--- config.mk ---
export PLATFORM = ihp-sg13g2
export DESIGN_NAME = pwm_demod
export DESIGN_NICKNAME = d
export VERILOG_FILES = /design/src/rtl/pwm_pkg.sv /design/src/rtl/pwm_edge_sync.sv /design/src/rtl/pwm_demod.sv
export SDC_FILE = /design/constraint.sdc
export NUM_CORES = 1
export LEC_CHECK = 0
export BUFFER_PORTS_ARGS = -buffer_cell sg13g2_buf_2
export CAP_MARGIN = 20
export CORE_MARGIN = 20
export CORE_UTILIZATION = 50
export DETAILED_ROUTE_END_ITERATION = 8
export PLACE_DENSITY_LB_ADDON = 0.1
export SYNTH_ARGS = -nofsm -noshare
export SYNTH_HDL_FRONTEND = slang
export SYNTH_SLANG_ARGS = --single-unit
--- constraint.sdc ---
create_clock -name clk_100m -period 3.3 [get_ports clk_100m]
set_clock_uncertainty 0.05 [all_clocks]
set_input_delay 0.33 -clock clk_100m [delete_from_list [all_inputs] [get_ports clk_100m]]
set_output_delay 0.33 -clock clk_100m [all_outputs]
set_load 0.1 [all_outputs]
--- src/rtl/pwm_pkg.sv ---
// pwm_pkg: definitions shared by the PWM generator and the PWM demodulator.
//   FRAME_W_DEF    - default log2 of the carrier frame length in clocks
//   demod_state_e  - demodulator FSM state encoding
//   offset_to_twos - offset-binary <-> two's-complement conversion (widths up to 16)
package pwm_pkg;

    localparam int unsigned FRAME_W_DEF = 8;

    typedef enum logic [1:0] {
        StAcq,
        StRun,
        StLost
    } demod_state_e;

    // Flipping the MSB maps offset binary to two's complement and back.
    function automatic logic [15:0] offset_to_twos(input logic [15:0] val,
                                                   input int unsigned width);
        return val ^ (16'(1) << (width - 1));
    endfunction

endpackage

--- src/rtl/pwm_edge_sync.sv ---
// pwm_edge_sync: multi-stage synchroniser for an asynchronous single-bit input, plus a
// toggle detector on the synchronised signal.
//   clk_100m  in   system clock
//   rst       in   synchronous active-high reset; clears every stage
//   pwm_i     in   asynchronous input
//   pwm_s     out  synchronised input (SYNC_STG flops after pwm_i)
//   pwm_edge  out  high for one cycle whenever pwm_s differs from its previous value
// SYNC_STG must be at least 2.
module pwm_edge_sync #(
    parameter int unsigned SYNC_STG = 2
) (
    input  logic clk_100m,
    input  logic rst,
    input  logic pwm_i,
    output logic pwm_s,
    output logic pwm_edge
);

    logic [SYNC_STG-1:0] sync_q;
    logic                pwm_d;

    always_ff @(posedge clk_100m) begin
        if (rst) begin
            sync_q <= '0;
            pwm_d  <= 1'b0;
        end else begin
            sync_q <= {sync_q[SYNC_STG-2:0], pwm_i};
            pwm_d  <= pwm_s;
        end
    end

    assign pwm_s    = sync_q[SYNC_STG-1];
    assign pwm_edge = pwm_s ^ pwm_d;

endmodule

--- src/rtl/pwm_demod.sv ---
// pwm_demod: measures the high time of a PWM stream over every 2^FRAME_W-cycle carrier
// frame and emits it as a signed sample.
//   clk_100m  in   system clock
//   rst       in   synchronous active-high reset
//   pwm_i     in   asynchronous PWM stream
//   data_o    out  demodulated sample, two's complement
//   data_vld  out  one-cycle strobe marking a new data_o
//   sig_lost  out  high while pwm_i shows no edges
// Build option PWM_DEMOD_FILT_EN: inserts a 4-tap moving average before conversion, which
// delays data_vld (and the sig_lost rise) by one cycle.
module pwm_demod
    import pwm_pkg::*;
#(
    parameter int unsigned FRAME_W     = FRAME_W_DEF,
    parameter int unsigned SYNC_STG    = 2,
    parameter int unsigned LOST_FRAMES = 2
) (
    input  logic               clk_100m,
    input  logic               rst,
    input  logic               pwm_i,
    output logic [FRAME_W-1:0] data_o,
    output logic               data_vld,
    output logic               sig_lost
);

    localparam int unsigned LF_W = $clog2(LOST_FRAMES + 1);

    demod_state_e       state;
    logic               pwm_s;
    logic               pwm_edge;
    logic [FRAME_W-1:0] frame_cnt;
    logic               frame_end;
    logic [FRAME_W:0]   high_acc;
    logic [FRAME_W:0]   duty_raw;
    logic [FRAME_W-1:0] duty_sat;
    logic               edge_seen_q;
    logic [LF_W-1:0]    idle_cnt;
    logic [LF_W-1:0]    idle_cnt_nxt;
    logic               idle_hit;
    logic               emit;
    logic               lost_rise;
    logic               to_acq;

    // Output-stage controls, with or without the filter stage in between.
    logic               out_vld_set;
    logic [FRAME_W-1:0] out_sample;
    logic               lost_set;

    pwm_edge_sync #(
        .SYNC_STG (SYNC_STG)
    ) u_sync (
        .clk_100m (clk_100m),
        .rst      (rst),
        .pwm_i    (pwm_i),
        .pwm_s    (pwm_s),
        .pwm_edge (pwm_edge)
    );

    assign frame_end = (frame_cnt == '1);

    // The final cycle's sample is folded in here so the accumulator can restart at once.
    assign duty_raw = high_acc + (FRAME_W + 1)'(pwm_s);
    assign duty_sat = duty_raw[FRAME_W] ? '1 : duty_raw[FRAME_W-1:0];

    always_comb begin
        idle_cnt_nxt = idle_cnt;
        if (pwm_edge) begin
            idle_cnt_nxt = '0;
        end else if (frame_end && !edge_seen_q && (idle_cnt != LF_W'(LOST_FRAMES))) begin
            idle_cnt_nxt = idle_cnt + LF_W'(1);
        end
    end

    assign idle_hit  = frame_end && (idle_cnt_nxt == LF_W'(LOST_FRAMES));
    // An edge in LOST wins over a coincident frame-end.
    assign to_acq    = (state == StLost) && pwm_edge;
    assign emit      = frame_end && ((state == StRun) || ((state == StLost) && !pwm_edge));
    assign lost_rise = (state == StRun) && idle_hit;

`ifdef PWM_DEMOD_FILT_EN
    logic [FRAME_W-1:0] hist_q [4];
    logic               hist_vld_q;
    logic               emit_q;
    logic               lost_rise_q;
    logic [FRAME_W+1:0] filt_sum;

    assign filt_sum = (FRAME_W + 2)'(hist_q[0]) + (FRAME_W + 2)'(hist_q[1])
                    + (FRAME_W + 2)'(hist_q[2]) + (FRAME_W + 2)'(hist_q[3]);

    always_ff @(posedge clk_100m) begin
        if (rst || to_acq) begin
            for (int i = 0; i < 4; i++) begin
                hist_q[i] <= '0;
            end
            hist_vld_q <= 1'b0;
        end else if (emit) begin
            // First sample after acquisition primes every tap.
            hist_q[0] <= duty_sat;
            for (int i = 1; i < 4; i++) begin
                hist_q[i] <= hist_vld_q ? hist_q[i-1] : duty_sat;
            end
            hist_vld_q <= 1'b1;
        end
    end

    always_ff @(posedge clk_100m) begin
        if (rst) begin
            emit_q      <= 1'b0;
            lost_rise_q <= 1'b0;
        end else begin
            emit_q      <= emit;
            lost_rise_q <= lost_rise;
        end
    end

    assign out_vld_set = emit_q;
    assign out_sample  = filt_sum[FRAME_W+1:2];
    assign lost_set    = lost_rise_q;
`else
    assign out_vld_set = emit;
    assign out_sample  = duty_sat;
    assign lost_set    = lost_rise;
`endif

    always_ff @(posedge clk_100m) begin
        if (rst) begin
            state       <= StAcq;
            frame_cnt   <= '0;
            high_acc    <= '0;
            edge_seen_q <= 1'b0;
            idle_cnt    <= '0;
            data_o      <= '0;
            data_vld    <= 1'b0;
            sig_lost    <= 1'b0;
        end else begin
            frame_cnt   <= frame_cnt + FRAME_W'(1);
            high_acc    <= frame_end ? '0 : duty_raw;
            edge_seen_q <= frame_end ? 1'b0 : (edge_seen_q | pwm_edge);
            idle_cnt    <= idle_cnt_nxt;

            data_vld <= out_vld_set;
            if (out_vld_set) begin
                data_o <= FRAME_W'(offset_to_twos(16'(out_sample), FRAME_W));
            end

            // Clear after set so a recovering edge always wins.
            if (lost_set) begin
                sig_lost <= 1'b1;
            end
            if (to_acq) begin
                sig_lost <= 1'b0;
            end

            unique case (state)
                StAcq: begin
                    if (frame_end) begin
                        state <= StRun;
                    end
                end
                StRun: begin
                    if (lost_rise) begin
                        state <= StLost;
                    end
                end
                StLost: begin
                    if (to_acq) begin
                        state <= StAcq;
                    end
                end
                default: state <= StAcq;
            endcase
        end
    end

endmodule

# Word-level counts from Yosys, hierarchy flattened
# Index checks and enable logic that the tools add are counted.
# totals
ff_bits,35
inputBits,3
out_inout_bits,10
word_cells,45
# op_classes
add_sub_neg,3
eq_ne,8
n_mux,7
bitwise,3
n_reduce_logical,14
# op_table
op,count
2-to-1 mux 2 bit,5
adder 9 x 1 -> 9 bit,1
adder 8 x 1 -> 8 bit (second input constant),1
== test 8 bit (second input constant),1
2-to-1 mux 8 bit,1
inequality test 2 bit (second input constant),4
logical AND 1 bit,7
case mux 2 bit (3 select lines),1
== test 2 bit (second input constant),2
OR reduction 2 bit,2
AND reduction 3 bit,1
adder 2 x 1 -> 2 bit (second input constant),1
== test 2 x 1 -> 1 bit (second input constant),1
logical NOT 1 bit,2
logical NOT 2 bit,1
logical OR 1 bit,1
NOT 1 bit,1
bitwise OR 1 bit,1
bitwise XOR 1 bit,1

# Longest topological paths before layout
# Gate-level depths: netlist of run 1.
# logic_depth
ltp_word,10
depth_mapped,6
ltp_nobuf,4

# Hierarchy
# From an unflattened synthesis of run 1, not the netlist that was laid out.
# unflattened
hier_cells,170
area_unflattened_um2,3057.3
# by_module_without_submodules
module,n_inst,cells_each,area_each_um2,seq_area_each_um2
pwm_demod,1,162,2861.3,1567.6
pwm_edge_sync,1,8,196.0,147.0

# Least setup slack after synthesis of run 1
# No wires, ideal clock.
# synth_path
path_type,reg2reg
startpoint,register u_sync.sync_q[1]
endpoint,register data_o[0]
setup_ns,0.138
t_arrival_ns,0.939
required_time_ns,3.112
path_slack_ns,2.174
path_stages_with_launch,5
n_path_buf,0
period_less_slack_ns,1.126
cell_sequence,dfrbpq_1 > nand4_1 > nor3_2 > xnor2_1 > a221oi_1
# synth_via
elab_chain_cells,5
word_cells_on_any_way,7
classes_between,add/sub (1); mux (1); bitwise (1); reduce/logical (4)
# synth_lines
element,line_no,text
from (decl),pwm_edge_sync.sv:19,logic [SYNC_STG-1:0] sync_q;
from (signal assigned),pwm_edge_sync.sv:27,"sync_q <= {sync_q[SYNC_STG-2:0], pwm_i};"
"parallel branches: the longest is 5 deep, another holds adder 9 x 1 -> 9 bit",n/a,
to (signal assigned),pwm_demod.sv:143,"data_o <= FRAME_W'(offset_to_twos(16'(out_sample), FRAME_W));"
to (decl),pwm_demod.sv:21,"output logic [FRAME_W-1:0] data_o,"
# Several ways; the timed one is not identified.
# A chain may end at the register's enable or synchronous reset.

# Worst setup path in the final report of run 1
# layout_path
startpoint,register u_sync.sync_q[1]
endpoint,register data_o[1]
# The elaborated chain is that of the path after synthesis.

==> results of run 1 <==
flip-flops by register name (all words and copies together) (netlist names):
name / cells
data_vld: 1
frame_cnt: 8
idle_cnt: 2
state: 2
edge_seen_q: 1
sig_lost: 1
u_sync.sync_q: 2
data_o: 8
u_sync.pwm_d: 1
high_acc: 9
synthesized netlist by cell type (all sizes together) (6+ instances only):
master / n
nor2: 14
xor2: 6
xnor2: 9
nor3: 7
inv: 10
o21ai: 7
a21oi: 11
and4: 7
dfrbpq: 35
nand2: 6
nor2b: 10
a221oi: 7
critical path, stage by stage (launching register included):
cell and delay [ns]:
dfrbpq_1 0.27, nand4_1 0.35, nor3_2 0.17, xnor2_1 0.31, a221oi_1 0.15
path summary, 6_finish.rpt:
kind | startpoint | end | slack, ns
worst max-delay path | u_sync.sync_q[1] | data_o[1] | 1.86
worst min-delay path | pwm_i | u_sync.sync_q[0] | 0.21
worst max register to register | u_sync.sync_q[1] | data_o[1] | 1.86
worst min register to register | u_sync.sync_q[0] | u_sync.sync_q[1] | 0.22
metal layers:
layer,vias to the layer above,GRT usage,part of all wire
Metal1,661,-,-
Metal3,21,0.0660,0.37
Metal5,-,0,0.0055
Metal4,4,0,0.025
Metal2,516,0.138,0.60
stage by stage:
step,instances,power (mW)
floorplan,192,0.603
global placement,204,0.607
detailed placement,204,0.608
CTS,218,0.808
global route,218,0.829
finish,218,0.801
kinds of logic after synthesis:
kind of cell	share of synthesized area
simple gates	0.221
flops	0.580
compound gates	0.0939
xor+xnor	0.0736
buf+inv	0.0288
other cells	0.00245
placed cells by master (no fill, tap or decap), drive strengths merged:
cell type,synthesis,final
buf,4,25
and4,7,7
dfrbpq,35,35
nor2b,10,10
or4,1,1
nor2,14,14
or3,2,2
a221oi,7,7
or2,2,2
tiehi,1,35
nor3,7,7
o21ai,7,7
nand3,5,5
nand3b,1,1
nand4,5,5
and2,1,1
inv,10,15
xnor2,9,9
nand2,6,6
a21oi,11,11
xor2,6,6
nor4,1,1
nand2b,5,5
a21o,1,1
final cells by class:
class	instances	area, um^2
fill	294	2010
sequential	35	1710
multi-input combinational	108	1150
tie	35	254
timing repair buffer	16	138
clock buffer	9	131
inverter	10	54.4
clock inverter	5	27.2
power breakdown:
group          internal [mW]  switching (mW)
Sequential             0.580         0.00436
Combinational        0.00586          0.0118
Clock                  0.104          0.0942
Total                  0.690           0.110
==> impl_metrics.toml, run 1 <==
[die]
start_util = 0.540
tapCellCount = 0
die_x_um = 117
core-area_um2 = 5480
dieArea_um2 = 13700
die_h_um = 117
top_level_ports = 13
rows = 19

[setup_path]
path_max_fanout = 8
reg2reg_depth = 4
crit_type = "reg -> reg"
crit_required_ns = 3.33
cp-start-kind = "flop"
arrival_ns = 1.47
worst_setup_path_end_kind = "flop"

[final_layout]
drive_above_1_share = 0.119
area_growth_pct = 17.3
finalNetCount = 218
final_cell_area_um2 = 3470
diodes = 0
utilization = 0.633

[timing]
clock.fmax_mhz = 694
setup_viol = 0
drv_slew = 0
rsz0062_at_grt = "false"
tightest_slew_ns = 0.351
post-route-period-util = 0.437
layout_setup_ws_ns = 1.86
finalSetupTns_ns = 0
hold_viol_final = 0
slew-limit-headroom = 0.860
period_needed_ns = 1.44
fin_hold_ws_ns = 0.212
drv_fanout = 0

[routing]
drtAntennaViolNets = 0
wire_per_inst_um = 20.2
wl_metal4_um = 110
drc_errors = 0
via_per_inst = 5.51
drt_iter0_markers = 78
wirelength_um = 4400
metal2_length_um = 2630
metal3WireLength_um = 1640
vias = 1202
firstDrtPassIters = 4

[place]
pre_cts_ws_ns = 1.88
place.gp.congestion = 0.468
io_buffer_count = 12
hpwl_um = 3360
placed_area_um2 = 3310

[global_routing]
grt_start_max_net_pins = 9
grt.total_usage = 0.0486
antenna_found_initial = 0
overflow = 0
grt_pass1_vias = 1218
grt_pass1_wl_um = 7330

[power]
leakage_nw = 136
p_per_area_nw_per_um2 = 231
ir_worst_vdd_mv = 1.90

[logic_synthesis]
netlist_area_um2 = 2960
syn_inst = 158
synth-seq-area-share = 0.580
synth_flop_cell = "dfrbpq_1"
synth_area_leaders = "dfrbpq_1 58%, xnor2_1 4.4%, a221oi_1 3.4%"
synth_cell_type_count = 28
ys_seq_elements = 35
yosysTopAreaCell = "dfrbpq_1"
ys_warn_count = 1
syn_avg_cell_area_um2 = 18.7
synth.top_cell.area_share = 0.580

[clocking]
root_buffer = "buf_4"
clock-sinks = 35
cts_buffer_depth = 2
cts_resized = 0
cts_hold_buf = 0
cts_buffers = 9
htree_levels = 3
clkLatencyLatePin_ns = 0.22
cts_tree = "done"
clkTransAtPathRegs_ns = 0.04
postCtsSetupBuffers = 0

[worst_hold_path]
worstHoldPathCells = 2
hp-class = "in -> reg"

[run_status]
status = "finished, final reports clean"

[job]
cap_viol_max_count = 0
Note: power is estimated with default switching activity, not from simulation.
==> run 2, diff against run 1 <==
==> constraint.sdc (replaced) <==
create_clock -name clk_100m -period 1.2 [get_ports clk_100m]
set_clock_uncertainty 0.05 [all_clocks]
set_input_delay 0.12 -clock clk_100m [delete_from_list [all_inputs] [get_ports clk_100m]]
set_output_delay 0.12 -clock clk_100m [all_outputs]
set_load 0.1 [all_outputs]
==> impl_metrics.toml, run 2 (synthesized netlist as in run 1, its figures left out) <==
[run_status]
status = "finished, final reports clean"

[routing]
metal2_length_um = 2700
vias = 1254
wire_per_inst_um = 19.4
drc_errors = 0
firstDrtPassIters = 4
metal3WireLength_um = 1700
via_per_inst = 5.36
wl_metal4_um = 131
wirelength_um = 4530
drt_iter0_markers = 55
drtAntennaViolNets = 0

[clocking]
root_buffer = "buf_4"
clkTransAtPathRegs_ns = 0.04
clkLatencyLatePin_ns = 0.22
htree_levels = 3
cts_tree = "done"
clock-sinks = 35
cts_buffer_depth = 2
cts_buffers = 9

[power]
seqPwrFrac = 0.721
p_sw_uw = 319
internal-power_mw = 1.90
leakage_nw = 132
ir_worst_vdd_mv = 3.02
swShare = 0.143
p_comb_frac = 0.027
p_clk_frac = 0.252
p_per_area_nw_per_um2 = 613

[die]
core-area_um2 = 5480
start_util = 0.540
dieArea_um2 = 13700
die_h_um = 117
die_x_um = 117
tapCellCount = 0
top_level_ports = 13
rows = 19

[setup_path]
path_max_fanout = 4
crit_required_ns = 1.23
arrival_ns = 1.18
crit_path_cell_trace = "nand4_1 > buf_2 > buf_4 > or3_2 > and4_1 > a221oi_1"
r2r-start = "high_acc[1]"
crit_type = "reg -> reg"
worst_setup_path_end_kind = "flop"
cpMaxStageDelayCell = "dfrbpq_2"
cp-start-kind = "flop"
r2r_end = "data_o[5]"
reg2reg_depth = 6
startpoint = "high_acc[1]"
rrSetupSlack_ns = 0.05
critPathMaxStageDelay_ns = 0.20

[final_layout]
top_regs = "high_acc (9), data_o (8), frame_cnt (8)"
layout_common_cells = "35 x tiehi, 31 x dfrbpq_1, 19 x buf_2, 15 x inv_1, 13 x nor2_1"
finalNetCount = 234
fillCellCount = 268
area_growth_pct = 22.6
diodes = 0
final_common_cell = "tiehi"
regMostFlops = "high_acc"
drive_above_1_share = 0.171
largest_reg_flops = 9

[global_routing]
grt_pass1_vias = 1247
grt.total_usage = 0.0476
overflow = 0
antenna_found_initial = 0
grt_start_max_net_pins = 9
grt_pass1_wl_um = 7240

[place]
place.gp.congestion = 0.467
hpwl_um = 3350
pre_cts_ws_ns = -0.0440
io_buffer_count = 12

[timing]
drv_fanout = 0
tightest_slew_ns = 0.223
clock.fmax_mhz = 866
drv_slew = 0
fin_hold_ws_ns = 0.0206
period_needed_ns = 1.15
slew-limit-headroom = 0.911
setup_viol = 0
hold_viol_final = 0
post-route-period-util = 0.962
layout_setup_ws_ns = 0.0452

[worst_hold_path]
min-delay-start = "rst"
hold_path_end = "data_o[7]"
worstHoldPathCells = 2
hp-class = "in -> reg"

[job]
cap_viol_max_count = 0
run 2: cell types whose count changed in the layout (fill, tap and decap cells not counted), sizes merged:
cell,before,now
buf,25,40
dlygate4sd3,0,1
run 2: metrics by stage:
step / TNS, ns / total power, mW / area (um^2) / utilization / instances
2_1_floorplan: 0 / 1.66 / 3200 / - / 192
3_3_place_gp: 0 / 1.67 / 3360 / 0.614 / 211
3_5_place_dp: -0.224 / 1.68 / 3360 / 0.614 / 211
4_1_cts: 0 / 2.24 / 3580 / 0.653 / 231
5_1_grt: -0.00690 / 2.29 / 3630 / 0.661 / 234
6_report: 0 / 2.22 / 3630 / 0.661 / 234
run 2: power groups by stage:
stage,Combinational [mW],Clock [mW],Sequential (mW)
2_1_floorplan,0.0368,0,1.62
3_3_place_gp,0.0541,0,1.62
3_5_place_dp,0.0551,0,1.62
4_1_cts,0.0577,0.580,1.60
5_1_grt,0.0668,0.624,1.60
6_report,0.0590,0.561,1.60
run 2: critical path: cells and delay by family (launching register included):
| family | cells | cell delay, ns |
|---|---|---|
| buffers and inverters | 2 | 0.21 |
| flip-flops | 1 | 0.20 |
| AO/OA/AOI/OAI | 1 | 0.14 |
| AND/OR/NAND/NOR | 3 | 0.41 |
run 2: routing by layer:
metal	share of wire	GRT usage
Metal2	0.60	0.134
Metal3	0.37	0.0652
Metal4	0.029	0
Metal5	0	0
run 2: how the worst max path moves through the flow:
stage	end	slack [ns]	cells past startpoint
finish	data_o[5]	0.05	6
floorplan	data_o[0]	0.07	4
detailed placement	data_o[5]	-0.04	5
global route	data_o[5]	-0.005	6
CTS	data_o[5]	0.04	6
global placement	data_o[2]	0.04	4
run 2: timing repair:
action                                  4_1_cts  5_1_grt
endpoints found under the hold margin         1        0
hold buffers                                  1        0
endpoints found under the setup margin        7        8
pin swaps                                     2        3
gates resized for setup                       0        8
setup buffers                                 5        3
run 2: cell type report:
cell class / count / area (um^2) / area share
inverters: 10 / 54.4 / 0.0150
clock buffers: 9 / 131 / 0.0360
tie cells: 35 / 254 / 0.0701
multi-input cells: 108 / 1150 / 0.318
flip-flops and latches: 35 / 1720 / 0.475
repair buffers: 32 / 283 / 0.0781
clock inverters: 5 / 27.2 / 0.00751
==> run 3, diff against run 2 <==
--- a/config.mk
+++ b/config.mk
@@ -11,6 +11,7 @@
 export CORE_UTILIZATION = 50
 export DETAILED_ROUTE_END_ITERATION = 8
 export PLACE_DENSITY_LB_ADDON = 0.1
+export SETUP_SLACK_MARGIN = 0.4
 export SYNTH_ARGS = -nofsm -noshare
 export SYNTH_HDL_FRONTEND = slang
 export SYNTH_SLANG_ARGS = --single-unit
==> constraint.sdc (replaced) <==
create_clock -name clk_100m -period 1.2 [get_ports clk_100m]
set_clock_uncertainty 0.05 [all_clocks]
set_input_delay 0 -clock clk_100m [delete_from_list [all_inputs] [get_ports clk_100m]]
set_output_delay 0 -clock clk_100m [all_outputs]
set_load 0.1 [all_outputs]
==> impl_metrics.toml, run 3 (synthesized netlist as in run 1, its figures left out) <==
[die]
core-area_um2 = 5480
die_x_um = 117
die_h_um = 117
tapCellCount = 0
dieArea_um2 = 13700
top_level_ports = 13
start_util = 0.540
rows = 19

[setup_path]
arrival_ns = 1.12
cpMaxStageDelayCell = "dfrbpq_2"
cp-start-kind = "flop"
path_max_fanout = 4
crit_type = "reg -> reg"
worst_setup_path_end_kind = "flop"
critPathMaxStageDelay_ns = 0.20
crit_required_ns = 1.24
crit_path_cell_trace = "nand4_1 > buf_2 > or2_2 > buf_8 > nor3_1 > a221oi_1"

[global_routing]
antenna_found_initial = 0
grt_pass1_wl_um = 7830
grt.total_usage = 0.0522
grtUsagemetal3 = 0.0701
grt_pass1_vias = 1330
grt_start_max_net_pins = 9
overflow = 0
busiest_layer = "Metal2"
grt_use_metal2 = 0.149
use_metal4 = 0

[clocking]
cts_buffers = 9
clkLatencyLatePin_ns = 0.22
clock-sinks = 35
cts_tree = "done"
clkTransAtPathRegs_ns = 0.04
htree_levels = 3
cts_buffer_depth = 2
root_buffer = "buf_4"

[routing]
via_per_inst = 5.21
firstDrtPassIters = 4
drc_errors = 0
wl_metal4_um = 152
wire_per_inst_um = 19.5
metal3WireLength_um = 1890
wirelength_um = 5060
vias = 1355
drt_iter0_markers = 68
metal2_length_um = 3020
drtAntennaViolNets = 0

[worst_hold_path]
hp-class = "in -> reg"

[power]
ir_worst_vdd_mv = 5.89
p_per_area_nw_per_um2 = 561
leakage_nw = 114
p_total_mw = 2.27

[final_layout]
regMostFlops = "high_acc"
finalNetCount = 258
top_regs = "high_acc (9), data_o (8), frame_cnt (8)"
drive_above_1_share = 0.285
fillCellCount = 242
largest_reg_flops = 9
area_growth_pct = 37.0
final_common_cell = "tiehi"
diodes = 0
layout_common_cells = "35 x tiehi, 26 x buf_1, 23 x dfrbpq_1, 22 x buf_2, 15 x inv_1"

[timing]
setup_viol = 0
period_needed_ns = 1.09
drv_fanout = 0
clock.fmax_mhz = 920
rsz0062_at_grt = "true"
layout_setup_ws_ns = 0.113
post-route-period-util = 0.906
slew-limit-headroom = 0.912
tightest_slew_ns = 0.222
drv_slew = 0
hold_viol_final = 0

[place]
place.gp.congestion = 0.464
io_buffer_count = 12
hpwl_um = 3380
pre_cts_ws_ns = -0.0358

[job]
cap_viol_max_count = 0

[run_status]
status = "finished, final reports clean"
==> run 3: changes by cell type in the layout (fill, tap and decap cells not counted), sizes merged <==
cell | before | now
buf | 40 | 64
dlygate4sd3 | 1 | 3
==> run 3: final timing paths <==
kind	startpoint	end	slack, ns	cells past startpoint
setup / recovery	frame_cnt[3]	data_o[1]	0.11	6
setup reg to reg	frame_cnt[3]	data_o[1]	0.11	6
hold / removal	rst	data_o[6]	0.03	3
hold reg to reg	u_sync.sync_q[0]	u_sync.sync_q[1]	0.21	1
==> run 3: final cells by class <==
| type | count | area [um^2] | area share |
|---|---|---|---|
| inverter | 10 | 54.4 | 0.0134 |
| timing repair buffer | 56 | 588 | 0.145 |
| tie | 35 | 254 | 0.0627 |
| clock inverter | 5 | 27.2 | 0.00672 |
| multi-input combinational | 108 | 1250 | 0.308 |
| sequential | 35 | 1740 | 0.429 |
| clock buffer | 11 | 145 | 0.0358 |
==> run 3: power breakdown <==
part	internal, mW	switching [mW]	total [mW]
sequential	1.60	0.00771	1.61
clock	0.306	0.276	0.582
combinational	0.0409	0.0449	0.0859
==> run 3: routing by layer <==
metal / vias up / share of wire
Metal5: - / 0
Metal4: 0 / 0.030
Metal3: 34 / 0.37
Metal2: 575 / 0.60
Metal1: 746 / -
==> run 3: repair_timing <==
action | in CTS | in global routing
pin swaps | 18 | 8
endpoints found under the setup margin | 27 | 29
cloned | 0 | 0
hold buffers | 3 | 0
setup buffers | 27 | 5
gates resized for setup | 25 | 17
endpoints found under the hold margin | 5 | 0
==> run 3: critical path: cells and delay by family (launching register included) <==
family,cells,cell delay (ns)
compound gates,1,0.10
buf+inv,2,0.21
flops,1,0.20
simple gates,3,0.40
==> run 3: stage by stage <==
| stage | hold WS [ns] | instances | utilization | setup TNS (ns) | cell area [um^2] |
|---|---|---|---|---|---|
| 2_1_floorplan | 0.0401 | 192 | - | 0 | 3250 |
| 3_3_place_gp | 0.115 | 209 | 0.616 | -0.00231 | 3380 |
| 3_5_place_dp | 0.116 | 209 | 0.616 | -0.132 | 3380 |
| 4_1_cts | 0.0287 | 255 | 0.710 | 0 | 3890 |
| 5_1_grt | 0.0386 | 260 | 0.739 | 0 | 4050 |
| 6_report | 0.0333 | 260 | 0.739 | 0 | 4050 |
